<file path="src/rtl/instruction_fetch_pkg.sv">
// Shared defaults for the instruction fetch front end.
package instruction_fetch_pkg;
  localparam int DEF_ADDR_WIDTH = 32;
  localparam int DEF_DATA_WIDTH = 32;
  localparam int DEF_DEPTH      = 4;
  localparam logic [31:0] DEF_RESET_PC = 32'h0000_0000;
  localparam logic [31:0] DEF_PC_STEP  = 32'd4;
endpackage

</file>
<file path="src/rtl/instruction_prefetch_if.sv">
// Fetch-side bundle: pipeline control, memory request/response, decode handoff.
interface instruction_prefetch_if #(
  parameter int ADDR_WIDTH = instruction_fetch_pkg::DEF_ADDR_WIDTH,
  parameter int DATA_WIDTH = instruction_fetch_pkg::DEF_DATA_WIDTH
) ();
  logic                  pcWrite;
  logic                  redirectValid;
  logic [ADDR_WIDTH-1:0] redirectPc;
  logic                  memReqValid;
  logic                  memReqReady;
  logic [ADDR_WIDTH-1:0] memReqAddr;
  logic                  memRespValid;
  logic [DATA_WIDTH-1:0] memRespData;
  logic                  ifIdWrite;
  logic                  instrValid;
  logic [DATA_WIDTH-1:0] instruction;
  logic [ADDR_WIDTH-1:0] programCounterOut;

  modport master (
    input  pcWrite,
    input  redirectValid,
    input  redirectPc,
    output memReqValid,
    input  memReqReady,
    output memReqAddr,
    input  memRespValid,
    input  memRespData,
    input  ifIdWrite,
    output instrValid,
    output instruction,
    output programCounterOut
  );

  modport slave (
    output pcWrite,
    output redirectValid,
    output redirectPc,
    input  memReqValid,
    output memReqReady,
    input  memReqAddr,
    output memRespValid,
    output memRespData,
    output ifIdWrite,
    input  instrValid,
    input  instruction,
    input  programCounterOut
  );
endinterface

</file>
<file path="src/rtl/fetch_queue.sv">
// Synchronous FIFO with flush; head reads as zero when empty.
module fetch_queue #(
  parameter int W     = 64,
  parameter int DEPTH = 4
) (
  input  logic                     clk,
  input  logic                     resetN,
  input  logic                     i_push,
  input  logic                     i_pop,
  input  logic                     i_flush,
  input  logic [W-1:0]             i_data,
  output logic [W-1:0]             o_data,
  output logic                     o_full,
  output logic                     o_empty,
  output logic [$clog2(DEPTH):0]   o_count
);
  localparam int AW = $clog2(DEPTH);

  logic [W-1:0]  r_mem [DEPTH];
  logic [AW-1:0] r_wr;
  logic [AW-1:0] r_rd;
  logic [AW:0]   r_cnt;
  logic          w_push;
  logic          w_pop;

  assign o_full  = (r_cnt == (AW+1)'(DEPTH));
  assign o_empty = (r_cnt == '0);
  assign w_pop   = i_pop && !o_empty;
  assign w_push  = i_push && (!o_full || w_pop);

  always_ff @(posedge clk or negedge resetN) begin
    if (!resetN) begin
      r_wr  <= '0;
      r_rd  <= '0;
      r_cnt <= '0;
      for (int i = 0; i < DEPTH; i++)
        r_mem[i] <= '0;
    end else if (i_flush) begin
      r_wr  <= '0;
      r_rd  <= '0;
      r_cnt <= '0;
    end else begin
      if (w_push) begin
        r_mem[r_wr] <= i_data;
        r_wr        <= r_wr + 1'b1;
      end
      if (w_pop)
        r_rd <= r_rd + 1'b1;
      unique case (1'b1)
        w_push && !w_pop: r_cnt <= r_cnt + 1'b1;
        w_pop && !w_push: r_cnt <= r_cnt - 1'b1;
        default: ;
      endcase
    end
  end

  assign o_data  = o_empty ? '0 : r_mem[r_rd];
  assign o_count = r_cnt;
endmodule

</file>
<file path="src/rtl/instruction_prefetch.sv">
// Credit-based instruction prefetcher: issues sequential fetches,
// queues returns with their PCs, drops in-flight returns after redirect.
module instruction_prefetch
  import instruction_fetch_pkg::*;
#(
  parameter int ADDR_WIDTH = DEF_ADDR_WIDTH,
  parameter int DATA_WIDTH = DEF_DATA_WIDTH,
  parameter int DEPTH      = DEF_DEPTH,
  parameter logic [ADDR_WIDTH-1:0] RESET_PC = ADDR_WIDTH'(DEF_RESET_PC),
  parameter logic [ADDR_WIDTH-1:0] PC_STEP  = ADDR_WIDTH'(DEF_PC_STEP)
) (
  input logic                    clk,
  input logic                    resetN,
  instruction_prefetch_if.master bus
);
  localparam int CW = $clog2(DEPTH) + 1;
  localparam int EW = ADDR_WIDTH + DATA_WIDTH;

  logic [ADDR_WIDTH-1:0] r_pc;
  logic [CW-1:0]         r_outstanding;
  logic [CW-1:0]         r_drop;

  logic [CW-1:0]         w_out_next;
  logic [CW-1:0]         w_q_count;
  logic [CW-1:0]         w_pq_count;
  logic                  w_credit;
  logic                  w_fire;
  logic                  w_resp;
  logic                  w_keep;
  logic                  w_push;
  logic                  w_pop;
  logic                  w_q_empty;
  logic                  w_q_full;
  logic                  w_pq_empty;
  logic                  w_pq_full;
  logic [ADDR_WIDTH-1:0] w_resp_pc;
  logic [EW-1:0]         w_head;
  logic                  w_unused;

  // Queued plus in-flight (including doomed) entries must fit the queue.
  assign w_credit = ({1'b0, w_q_count} + {1'b0, r_outstanding})
                    < (CW+1)'(DEPTH);

  assign bus.memReqValid = resetN && bus.pcWrite
                           && !bus.redirectValid && w_credit;
  assign bus.memReqAddr  = r_pc;

  assign w_fire = bus.memReqValid && bus.memReqReady;
  assign w_resp = bus.memRespValid;
  assign w_keep = w_resp && (r_drop == '0);
  assign w_push = w_keep && !bus.redirectValid;
  assign w_pop  = bus.instrValid && bus.ifIdWrite
                  && !bus.redirectValid;

  always_comb begin
    w_out_next = r_outstanding;
    unique case (1'b1)
      w_fire && !w_resp: w_out_next = r_outstanding + 1'b1;
      w_resp && !w_fire: w_out_next = r_outstanding - 1'b1;
      default: ;
    endcase
  end

  always_ff @(posedge clk or negedge resetN) begin
    if (!resetN) begin
      r_pc          <= RESET_PC;
      r_outstanding <= '0;
      r_drop        <= '0;
    end else begin
      r_outstanding <= w_out_next;
      if (bus.redirectValid) begin
        r_pc   <= bus.redirectPc;
        r_drop <= w_out_next;
      end else begin
        if (w_fire)
          r_pc <= r_pc + PC_STEP;
        if (w_resp && (r_drop != '0))
          r_drop <= r_drop - 1'b1;
      end
    end
  end

  // PCs of live requests, in issue order, matched to returns.
  fetch_queue #(
    .W     (ADDR_WIDTH),
    .DEPTH (DEPTH)
  ) u_pc_queue (
    .clk     (clk),
    .resetN  (resetN),
    .i_push  (w_fire),
    .i_pop   (w_keep),
    .i_flush (bus.redirectValid),
    .i_data  (r_pc),
    .o_data  (w_resp_pc),
    .o_full  (w_pq_full),
    .o_empty (w_pq_empty),
    .o_count (w_pq_count)
  );

  fetch_queue #(
    .W     (EW),
    .DEPTH (DEPTH)
  ) u_fetch_queue (
    .clk     (clk),
    .resetN  (resetN),
    .i_push  (w_push),
    .i_pop   (w_pop),
    .i_flush (bus.redirectValid),
    .i_data  ({w_resp_pc, bus.memRespData}),
    .o_data  (w_head),
    .o_full  (w_q_full),
    .o_empty (w_q_empty),
    .o_count (w_q_count)
  );

  assign bus.instrValid        = !w_q_empty;
  assign bus.instruction       = w_head[DATA_WIDTH-1:0];
  assign bus.programCounterOut = w_head[EW-1:DATA_WIDTH];

  assign w_unused = &{1'b0, w_q_full, w_pq_full, w_pq_empty, w_pq_count};
endmodule

</file>
<file path="src/flat_wrapper.sv">
// flat-port wrapper written by rule: the top's interface ports become plain ports
module instruction_prefetch_flat import instruction_fetch_pkg::*;
#(
  parameter int ADDR_WIDTH = DEF_ADDR_WIDTH,
  parameter int DATA_WIDTH = DEF_DATA_WIDTH,
  parameter int DEPTH      = DEF_DEPTH,
  parameter logic [ADDR_WIDTH-1:0] RESET_PC = ADDR_WIDTH'(DEF_RESET_PC),
  parameter logic [ADDR_WIDTH-1:0] PC_STEP  = ADDR_WIDTH'(DEF_PC_STEP)
)
  (clk, resetN, bus_pcWrite, bus_redirectValid, bus_redirectPc, bus_memReqValid, bus_memReqReady, bus_memReqAddr, bus_memRespValid, bus_memRespData, bus_ifIdWrite, bus_instrValid, bus_instruction, bus_programCounterOut);
  instruction_prefetch_if #(.ADDR_WIDTH(ADDR_WIDTH), .DATA_WIDTH(DATA_WIDTH)) bus_i ();
  input logic clk;
  input logic resetN;
  input wire logic [$bits(bus_i.pcWrite)-1:0] bus_pcWrite;
  input wire logic [$bits(bus_i.redirectValid)-1:0] bus_redirectValid;
  input wire logic [$bits(bus_i.redirectPc)-1:0] bus_redirectPc;
  output wire logic [$bits(bus_i.memReqValid)-1:0] bus_memReqValid;
  input wire logic [$bits(bus_i.memReqReady)-1:0] bus_memReqReady;
  output wire logic [$bits(bus_i.memReqAddr)-1:0] bus_memReqAddr;
  input wire logic [$bits(bus_i.memRespValid)-1:0] bus_memRespValid;
  input wire logic [$bits(bus_i.memRespData)-1:0] bus_memRespData;
  input wire logic [$bits(bus_i.ifIdWrite)-1:0] bus_ifIdWrite;
  output wire logic [$bits(bus_i.instrValid)-1:0] bus_instrValid;
  output wire logic [$bits(bus_i.instruction)-1:0] bus_instruction;
  output wire logic [$bits(bus_i.programCounterOut)-1:0] bus_programCounterOut;
  assign bus_i.pcWrite = bus_pcWrite;
  assign bus_i.redirectValid = bus_redirectValid;
  assign bus_i.redirectPc = bus_redirectPc;
  assign bus_memReqValid = bus_i.memReqValid;
  assign bus_i.memReqReady = bus_memReqReady;
  assign bus_memReqAddr = bus_i.memReqAddr;
  assign bus_i.memRespValid = bus_memRespValid;
  assign bus_i.memRespData = bus_memRespData;
  assign bus_i.ifIdWrite = bus_ifIdWrite;
  assign bus_instrValid = bus_i.instrValid;
  assign bus_instruction = bus_i.instruction;
  assign bus_programCounterOut = bus_i.programCounterOut;
  instruction_prefetch #(.ADDR_WIDTH(ADDR_WIDTH), .DATA_WIDTH(DATA_WIDTH), .DEPTH(DEPTH), .RESET_PC(RESET_PC), .PC_STEP(PC_STEP)) u_core (.clk(clk), .resetN(resetN), .bus(bus_i));
endmodule
</file>
<file path="config.mk">
export PLATFORM = asap7
export DESIGN_NAME = instruction_prefetch_flat
export DESIGN_NICKNAME = d
export VERILOG_FILES = /design/src/rtl/instruction_fetch_pkg.sv /design/src/rtl/instruction_prefetch_if.sv /design/src/rtl/fetch_queue.sv /design/src/rtl/instruction_prefetch.sv /design/src/flat_wrapper.sv
export SDC_FILE = /design/constraint.sdc
export NUM_CORES = 1
export LEC_CHECK = 0
export CORE_MARGIN = 1.2
export CORE_UTILIZATION = 32
export CORNER = WC
export CTS_CLUSTER_DIAMETER = 25
export DETAILED_ROUTE_END_ITERATION = 10
export DONT_BUFFER_PORTS = 1
export PLACE_DENSITY = 0.47
export SYNTH_ARGS = -nofsm -noshare
export SYNTH_HDL_FRONTEND = slang
export SYNTH_SLANG_ARGS = --single-unit
</file>
<file path="constraint.sdc">
# times in ps, capacitances in fF
create_clock -name clk -period 980 [get_ports clk]
set_input_delay 245 -clock clk [delete_from_list [all_inputs] [get_ports clk]]
set_output_delay 245 -clock clk [all_outputs]
set_load 2 [all_outputs]
</file>
==> flow_metrics.env, run 1 <==
export IMPL_drt_first_pass_iters=4
export IMPL_global_route_overflow_total=0
export IMPL_final_layout_fill_cell_count=4956
export IMPL_ctsRootBufferMaster="BUFx8"
export IMPL_worst_vdd_ir_uv=1890
export IMPL_worst_slew_pin_transition_ps=262
export IMPL_total_wire_length_after_detailed_routing_mm=7.57
export IMPL_startpoint_type="flop"
export IMPL_pwr_share_seq=0.468
export IMPL_cellInternalPower_mw=0.820
export IMPL_synth_area_top_cells="DFFASRHQNx1 49%, AO21x1 7.6%, NAND2x1 7.0%"
export IMPL_synthArstFlopShare=1.00
export IMPL_num_nets_final=2752
export IMPL_finalInstanceArea_um2=365
export IMPL_p_comb_frac=0.243
export IMPL_sum_of_negative_setup_slack_ps=0
export IMPL_maximum_number_of_pins_on_one_net_before_global_route_repair=181
export IMPL_cts_tree="built"
export IMPL_dieArea_um2=1210
export IMPL_timing_max_cap_violations=0
export IMPL_fin_total_pwr_mw=1.16
export IMPL_outcome="finished clean"
export IMPL_sw_frac_of_total=0.290
export IMPL_max_clk_rate_mhz=1150
export IMPL_synthesis_area_um2=336
export IMPL_route_vias_total=22055
export IMPL_period_minus_slack_ps=867
export IMPL_worstSetupEndpointType="primary output"
export IMPL_rsz_0062_raised_after_global_routing="no"
export IMPL_areaGrowthSynthToFinish_pct=8.50
export IMPL_path_max_fanout=41
export IMPL_synth_avg_cell_area_um2=0.141
export IMPL_post_route_worst_setup_slack_ps=113
export IMPL_m3WireLength_mm=3.56
export IMPL_worstSetupPathType="flop to primary output"
export IMPL_max_clock_path_buffers=3
export IMPL_core_area_um2=1040
export IMPL_die_width_um=34.8
export IMPL_fin_crit_sh=0.885
export IMPL_netSwitchingPower_mw=0.337
export IMPL_slew_headroom=0.182
export IMPL_detailedPlacementHpwl_mm=4.51
export IMPL_commonest_cells_post_synth="436 x DFFASRHQNx1, 293 x AO21x1, 269 x NAND2x1"
export IMPL_die_height_um=34.8
export IMPL_grt_util_all_layers=0.0729
export IMPL_final_hold_viol_count=0
export IMPL_ctsResizeCount=0
export IMPL_m4RoutedLength_um=716
export IMPL_globalplace_congestion=0.531
export IMPL_post_place_ws_ps=122
export IMPL_arrival_ps=622
export IMPL_synth_seq_area_share=0.492
export IMPL_leakage_nw=3640
export IMPL_timing_critical_path_cells="NAND2x1 > OR2x2 > BUFx6f > OA21x2"
export IMPL_cts_hold_repair_buffers=0
export IMPL_top_level_ports=169
export IMPL_m2Wirelength_mm=3.16
export IMPL_clock_network_latency_to_the_later_pin_of_the_worst_skew_pair_ps=146
export IMPL_cts_clk_slew_worst_paths_ps=23
export IMPL_post_dp_cell_area_um2=353
export IMPL_cts_setup_buffers=0
export IMPL_worst_clock_skew_ps=17.1
export IMPL_synth_warnings=1
export IMPL_viasPerCell=7.36
export IMPL_remaining_drc_errors=0
export IMPL_hold_class="input port to async pin"
export IMPL_timing_max_transition_violations_final=0
export IMPL_postSynth_topFlopCell="DFFASRHQNx1"
export IMPL_synth_cells=2384
export IMPL_port_buffers=0
export IMPL_drtAntennaViolNets=0
export IMPL_diodes_inserted=0
export IMPL_required_ps=735
export IMPL_clock_power_share=0.289
export IMPL_wire_per_inst_um=2.53
export IMPL_cts_max_level=1
export IMPL_fraction_of_post_synthesis_cell_area_in_the_top_cell_type_by_area=0.492
export IMPL_top_count_cell_post_synth="DFFASRHQNx1"
export IMPL_cp_max_delay_cell="DFFASRHQNx1"
export IMPL_initial_core_util=0.324
export IMPL_power_per_cell_area_nw_per_um2=3180
export IMPL_first_global_vias=19810
export IMPL_cts_made_buffers=28
export IMPL_synth_seq_cells=436
export IMPL_iteration_0_drc_markers=545
export IMPL_post_route_cells_drive_above_1_share=0.207
export IMPL_final_setup_violation_count=0
export IMPL_grt_first_pass_wirelength_mm=11.5
export IMPL_critPathMaxStageDelay_ps=130
export IMPL_clock_sinks=436
export IMPL_synth_largest_area_cell="DFFASRHQNx1"
export IMPL_synth_cell_types=33
export IMPL_core_rowCount=119
area by class of cell:
class | instances | area (µm²) | area share
sequential | 436 | 165 | 0.453
tie | 436 | 19.1 | 0.0523
inverter | 254 | 11.1 | 0.0305
tap | 298 | 8.69 | 0.0238
multi-input combinational | 1492 | 145 | 0.397
clock buffer | 43 | 11.0 | 0.0301
timing repair buffer | 32 | 4.07 | 0.0111
clock inverter | 7 | 0.627 | 0.00172
registers in the layout (all words and copies together), names as in the netlist, 3 cells and up:
signal,cells
u_core.u_pc_queue.r_mem,128
u_core.u_fetch_queue.r_mem,256
u_core.bus.memReqAddr,32
u_core.r_outstanding,3
u_core.u_fetch_queue.o_count,3
u_core.u_pc_queue.o_count,3
u_core.r_drop,3
worst paths after layout:
kind	startpoint	endpoint	slack [ps]	cells after the start
min in group clk	u_core.u_pc_queue.r_mem[116]	u_core.u_pc_queue.r_mem[116]	84	1
worst max register to register	u_core.u_fetch_queue.o_count[0]	u_core.bus.memReqAddr[30]	344	6
worst max-delay path	u_core.u_fetch_queue.o_count[0]	bus_programCounterOut[23]	113	4
worst min register to register	u_core.u_pc_queue.r_mem[116]	u_core.u_pc_queue.r_mem[116]	84	1
worst min-delay path	resetN	u_core.u_fetch_queue.r_mem[195]	68	0
max in group asynchronous	resetN	u_core.u_pc_queue.r_mem[39]	687	1
logic make-up (layout without fill, tap and decap cells):
logic type | after synthesis | in the layout | synth area share
AOI/OAI and AO/OA | 773 | 773 | 0.238
xor gates and xnor gates | 13 | 13 | 0.00624
adders and majority gates | 1 | 1 | 0.000607
buffers and inverters | 455 | 336 | 0.0772
DFF | 436 | 436 | 0.492
other | 1 | 436 | 0.000130
and+or+nand+nor | 705 | 705 | 0.187
per-layer routing:
layer,GRT usage,part of all wire,vias to the layer above
M1,-,-,8022
M2,0.180,0.42,12831
M3,0.144,0.47,1092
M4,0.0220,0.095,110
M5,0.0101,0.017,0
M6,0,0,0
M7,0,0,-
power by group through the flow:
stage / sequential (mW) / clock [mW] / combinational (mW)
after floorplan: 0.537 / 0 / 0.264
after global placement: 0.550 / 0 / 0.279
after detailed placement: 0.552 / 0 / 0.282
after CTS: 0.544 / 0.345 / 0.283
after global routing: 0.549 / 0.357 / 0.300
final: 0.543 / 0.336 / 0.282
critical path: cells and delay by family (launching register included):
kind	cells	cell delay [ps]
compound gates	1	64
simple gates	2	153
buf+inv	1	93
flops	1	130
placed cells by master, fill, tap and decap left out, types with 5 or more instances in the layout:
cell type / count
AND3x1: 18
AOI21x1: 74
XNOR2x2: 12
OR2x2: 11
DFFASRHQNx1: 436
BUFx16f: 26
BUFx2: 11
NOR2x1: 265
BUFx3: 5
AND5x1: 9
TIEHIx1: 436
OR4x1: 10
OA211x2: 201
INVx3: 5
INVx1: 253
AND2x2: 79
AO221x1: 9
AO32x1: 11
BUFx6f: 5
OA21x2: 172
BUFx5: 13
AND4x1: 16
OR3x1: 19
NAND2x1: 269
BUFx8: 10
AO21x1: 293
per-stage QoR:
stage | hold slack (ps) | utilization | cells
global route | 55.4 | 0.351 | 2998
CTS | 58.8 | 0.351 | 2998
floorplan | 81.8 | - | 2819
detailed placement | 85.6 | 0.340 | 2948
finish | 68.2 | 0.351 | 2998
global placement | 84.6 | 0.340 | 2948
Power figures use the tool's default switching activity.
==> run 2, diff against run 1 <==
--- a/config.mk
+++ b/config.mk
@@ -8,9 +8,11 @@
 export CORE_MARGIN = 1.2
 export CORE_UTILIZATION = 32
 export CORNER = WC
+export CTS_BUF_LIST = BUFx4_ASAP7_75t_R BUFx8_ASAP7_75t_R
 export CTS_CLUSTER_DIAMETER = 25
 export DETAILED_ROUTE_END_ITERATION = 10
 export DONT_BUFFER_PORTS = 1
+export GPL_ROUTABILITY_DRIVEN = 0
 export PLACE_DENSITY = 0.47
 export SYNTH_ARGS = -nofsm -noshare
 export SYNTH_HDL_FRONTEND = slang
==> flow_metrics.env, run 2 (synthesized netlist as in run 1, its figures left out) <==
export IMPL_layout_cells_most_common_list="436 x DFFASRHQNx1, 436 x TIEHIx1, 293 x AO21x1"
export IMPL_route_vias_total=22155
export IMPL_ctsRootBufferMaster="BUFx8"
export IMPL_final_hold_viol_count=0
export IMPL_core_rowCount=119
export IMPL_hold_class="input port to async pin"
export IMPL_rsz_0062_raised_after_global_routing="no"
export IMPL_first_global_vias=20092
export IMPL_worstSetupPathType="input port to primary output"
export IMPL_timing_max_transition_violations_final=0
export IMPL_period_minus_slack_ps=867
export IMPL_ctsResizeCount=0
export IMPL_gr_max_usage_layer="M2"
export IMPL_grt_use_m4=0.0267
export IMPL_grt_util_all_layers=0.0740
export IMPL_slew_headroom=0.215
export IMPL_m4RoutedLength_um=738
export IMPL_grt_use_m3=0.143
export IMPL_initial_core_util=0.324
export IMPL_startpoint_type="input port"
export IMPL_fin_crit_sh=0.885
export IMPL_die_width_um=34.8
export IMPL_finalInstanceArea_um2=369
export IMPL_drt_first_pass_iters=4
export IMPL_timing_max_cap_violations=0
export IMPL_reg2regPathDepth=6
export IMPL_largest_reg_flops=256
export IMPL_regMostFlops="u_core.u_fetch_queue.r_mem"
export IMPL_cts_made_buffers=57
export IMPL_leakage_nw=3670
export IMPL_cts_clk_slew_worst_paths_ps=20
export IMPL_grt_util_m2=0.180
export IMPL_top_level_ports=169
export IMPL_final_cell_count_no_fill=3045
export IMPL_dieArea_um2=1210
export IMPL_post_place_ws_ps=122
export IMPL_detailedPlacementHpwl_mm=4.51
export IMPL_worst_vdd_ir_uv=1260
export IMPL_die_height_um=34.8
export IMPL_worst_clock_skew_ps=11.9
export IMPL_diodes_inserted=0
export IMPL_post_dp_cell_area_um2=353
export IMPL_reg2reg_setup_slack_ps=347
export IMPL_required_ps=735
export IMPL_drtAntennaViolNets=0
export IMPL_max_clk_rate_mhz=1150
export IMPL_clock_sinks=436
export IMPL_max_clock_path_buffers=3
export IMPL_num_nets_final=2781
export IMPL_grt_first_pass_wirelength_mm=11.6
export IMPL_arrival_ps=622
export IMPL_power_per_cell_area_nw_per_um2=3240
export IMPL_outcome="finished clean"
export IMPL_post_route_cells_drive_above_1_share=0.221
export IMPL_clock_network_latency_to_the_later_pin_of_the_worst_skew_pair_ps=135
export IMPL_global_route_overflow_total=0
export IMPL_post_route_worst_setup_slack_ps=113
export IMPL_areaGrowthSynthToFinish_pct=9.60
export IMPL_m2Wirelength_mm=3.17
export IMPL_core_area_um2=1040
export IMPL_total_wire_length_after_detailed_routing_mm=7.64
export IMPL_worstSetupEndpointType="primary output"
export IMPL_cts_setup_buffers=0
export IMPL_maximum_number_of_pins_on_one_net_before_global_route_repair=181
export IMPL_path_max_fanout=180
export IMPL_cts_tree="built"
export IMPL_wire_per_inst_um=2.51
export IMPL_remaining_drc_errors=0
export IMPL_m3WireLength_mm=3.56
export IMPL_worst_slew_pin_transition_ps=251
export IMPL_cts_hold_repair_buffers=0
export IMPL_sum_of_negative_setup_slack_ps=0
export IMPL_final_setup_violation_count=0
export IMPL_cts_max_level=2
export IMPL_dp_cells=2948
export IMPL_port_buffers=0
export IMPL_viasPerCell=7.28
export IMPL_iteration_0_drc_markers=550
[run 2: changes by cell type in the layout (fill, tap and decap cells not counted), sizes merged]
cell     previous run  this run
CKINVDC             0         2
BUF                75       122
INV               261       259
[run 2: worst paths after layout]
kind | from | to
max in group asynchronous | resetN | u_core.u_fetch_queue.r_mem[25]
hold reg to reg | u_core.u_pc_queue.r_mem[116] | u_core.u_pc_queue.r_mem[116]
setup / recovery | resetN | bus_memReqValid
setup reg to reg | u_core.u_fetch_queue.o_count[0] | u_core.bus.memReqAddr[30]
hold / removal | resetN | u_core.u_fetch_queue.r_mem[200]
min in group clk | u_core.u_pc_queue.r_mem[116] | u_core.u_pc_queue.r_mem[116]
[run 2: routing by layer]
layer	share of wire	vias up
M1	-	8098
M2	0.42	12815
M3	0.47	1108
M4	0.097	134
M5	0.022	0
M6	0	0
M7	0	-
[run 2: layout make-up]
type,count,area (µm²)
Sequential cell,436,165
Clock buffer,90,14.3
Tap cell,298,8.69
Multi-Input combinational cell,1492,145
Clock inverter,7,1.02
Tie cell,436,19.1
Inverter,254,11.1
Timing Repair Buffer,32,4.07
Fill cell,4996,671
[run 2: critical path, stage by stage]
cell	delay [ps]
BUFx24	106
AND5x1	107
BUFx3	74
[run 2: through the flow]
stage                     utilization  total power, mW  hold slack [ps]
final                           0.355             1.19             79.5
after detailed placement        0.340            0.833             85.6
after global placement          0.340            0.829             84.6
after global routing            0.355             1.24             62.1
after floorplan                     -            0.801             81.8
after CTS                       0.355             1.20             69.2
[run 2: power breakdown]
group          switching, mW  internal (mW)
Combinational          0.119          0.161
Sequential            0.0688          0.474
Clock                  0.149          0.219
Total                  0.337          0.853
==> run 3, diff against run 2 <==
--- a/config.mk
+++ b/config.mk
@@ -14,6 +14,7 @@
 export DONT_BUFFER_PORTS = 1
 export GPL_ROUTABILITY_DRIVEN = 0
 export PLACE_DENSITY = 0.47
+export REMOVE_ABC_BUFFERS = 1
 export SYNTH_ARGS = -nofsm -noshare
 export SYNTH_HDL_FRONTEND = slang
 export SYNTH_SLANG_ARGS = --single-unit
==> flow_metrics.env, run 3 (synthesized netlist as in run 1, its figures left out) <==
export IMPL_ctsResizeCount=0
export IMPL_timing_max_cap_violations=0
export IMPL_post_place_ws_ps=172
export IMPL_detailedPlacementHpwl_mm=4.84
export IMPL_cts_made_buffers=60
export IMPL_startpoint_type="flop"
export IMPL_clock_sinks=436
export IMPL_areaGrowthSynthToFinish_pct=10.3
export IMPL_cts_setup_buffers=0
export IMPL_worst_setup_path_start="u_core.u_fetch_queue.o_count[0]"
export IMPL_outcome="finished clean"
export IMPL_die_height_um=34.8
export IMPL_dieArea_um2=1210
export IMPL_finalInstanceArea_um2=371
export IMPL_hold_class="input port to async pin"
export IMPL_sw_frac_of_total=0.282
export IMPL_cts_hold_repair_buffers=0
export IMPL_worst_path_buf_inv=1
export IMPL_top_level_ports=169
export IMPL_num_nets_final=2797
export IMPL_route_vias_total=22206
export IMPL_cellInternalPower_mw=0.875
export IMPL_slew_headroom=0.0862
export IMPL_worst_slew_pin_transition_ps=292
export IMPL_max_clock_path_buffers=3
export IMPL_drtAntennaViolNets=0
export IMPL_multi_input_area_um2=145
export IMPL_rsz_0062_raised_after_global_routing="no"
export IMPL_global_route_overflow_total=0
export IMPL_final_cell_count_no_fill=3064
export IMPL_netSwitchingPower_mw=0.344
export IMPL_cp_max_delay_cell="DFFASRHQNx1"
export IMPL_critical_path_reg2reg_startpoint="u_core.r_drop[2]"
export IMPL_clock_network_latency_to_the_later_pin_of_the_worst_skew_pair_ps=135
export IMPL_power_per_cell_area_nw_per_um2=3300
export IMPL_remaining_drc_errors=0
export IMPL_fin_crit_sh=0.883
export IMPL_cts_tree="built"
export IMPL_drt_first_pass_iters=4
export IMPL_finalCoreUtilization=0.357
export IMPL_port_buffers=0
export IMPL_leakage_nw=3730
export IMPL_diodes_inserted=0
export IMPL_cts_clk_slew_worst_paths_ps=23
export IMPL_worstSetupEndpointType="primary output"
export IMPL_initial_core_util=0.324
export IMPL_critPathMaxStageDelay_ps=129
export IMPL_grt_util_all_layers=0.0781
export IMPL_total_wire_length_after_detailed_routing_mm=8.02
export IMPL_first_global_vias=20638
export IMPL_timing_max_transition_violations_final=0
export IMPL_final_hold_viol_count=0
export IMPL_core_rowCount=119
export IMPL_timing_critical_path_cells="NAND2x1 > OR2x2 > BUFx3 > OA21x2"
export IMPL_max_clk_rate_mhz=1160
export IMPL_hold_slack_ps=78.5
export IMPL_pwr_share_seq=0.444
export IMPL_final_setup_violation_count=0
export IMPL_core_area_um2=1040
export IMPL_cts_max_level=2
export IMPL_layout_cells_most_common_list="436 x DFFASRHQNx1, 436 x TIEHIx1, 293 x AO21x1"
export IMPL_maximum_number_of_pins_on_one_net_before_global_route_repair=166
export IMPL_period_minus_slack_ps=865
export IMPL_worst_clock_skew_ps=11.3
export IMPL_critical_path_top_delay_family="simple AND/OR/NAND/NOR gates"
export IMPL_wire_per_inst_um=2.62
export IMPL_worst_vdd_ir_uv=1380
export IMPL_p_comb_frac=0.233
export IMPL_ff_latch_area_um2=165
export IMPL_ctsRootBufferMaster="BUFx8"
export IMPL_dp_cells=2960
export IMPL_die_width_um=34.8
export IMPL_iteration_0_drc_markers=550
export IMPL_worstSetupPathType="flop to primary output"
export IMPL_regMostFlops="u_core.u_fetch_queue.r_mem"
export IMPL_post_dp_cell_area_um2=354
export IMPL_clock_power_share=0.322
export IMPL_final_layout_fill_cell_count=4952
export IMPL_largest_reg_flops=256
export IMPL_post_route_worst_setup_slack_ps=115
export IMPL_arrival_ps=620
export IMPL_required_ps=735
export IMPL_path_max_fanout=24
export IMPL_grt_first_pass_wirelength_mm=12.1
export IMPL_viasPerCell=7.25
export IMPL_post_route_cells_drive_above_1_share=0.227
==> run 3: final timing paths <==
| path | end | depth (start not counted) | slack (ps) |
|---|---|---|---|
| max | bus_instruction[29] | 4 | 115 |
| min | u_core.bus.memReqAddr[30] | 0 | 79 |
| max reg2reg | u_core.u_fetch_queue.r_mem[218] | 6 | 346 |
| min reg2reg | u_core.u_pc_queue.r_mem[48] | 1 | 84 |
| max in group asynchronous | u_core.u_fetch_queue.r_mem[78] | 2 | 710 |
| min in group clk | u_core.u_pc_queue.r_mem[48] | 1 | 84 |
==> run 3: routing by layer <==
layer,vias to the layer above,routed length (µm),global-route usage
M4,187,763,0.0300
M6,0,0,0
M1,8133,-,-
M5,0,270,0.0177
M2,12830,3180,0.179
M7,-,0,0
M3,1056,3800,0.156
==> run 3: metrics by stage <==
stage / setup TNS, ps / power (mW)
after floorplan: -143265 / 0.809
after global placement: 0 / 0.834
after detailed placement: 0 / 0.837
after CTS: 0 / 1.23
after global routing: 0 / 1.27
final: 0 / 1.22
==> run 3: final cells by class <==
| cell class | instances | share of cell area |
|---|---|---|
| Sequential cell | 436 | 0.446 |
| Multi-Input combinational cell | 1492 | 0.391 |
| Tie cell | 436 | 0.0514 |
| Clock buffer | 96 | 0.0421 |
| Inverter | 254 | 0.0301 |
| Tap cell | 298 | 0.0234 |
| Timing Repair Buffer | 45 | 0.0152 |
| Clock inverter | 7 | 0.00141 |
==> run 3: power groups by stage <==
| stage | combinational (mW) | clock (mW) | sequential [mW] |
|---|---|---|---|
| final | 0.285 | 0.394 | 0.544 |
| after global placement | 0.283 | 0 | 0.550 |
| after floorplan | 0.263 | 0 | 0.546 |
| after detailed placement | 0.286 | 0 | 0.551 |
| after CTS | 0.287 | 0.403 | 0.544 |
| after global routing | 0.304 | 0.419 | 0.549 |
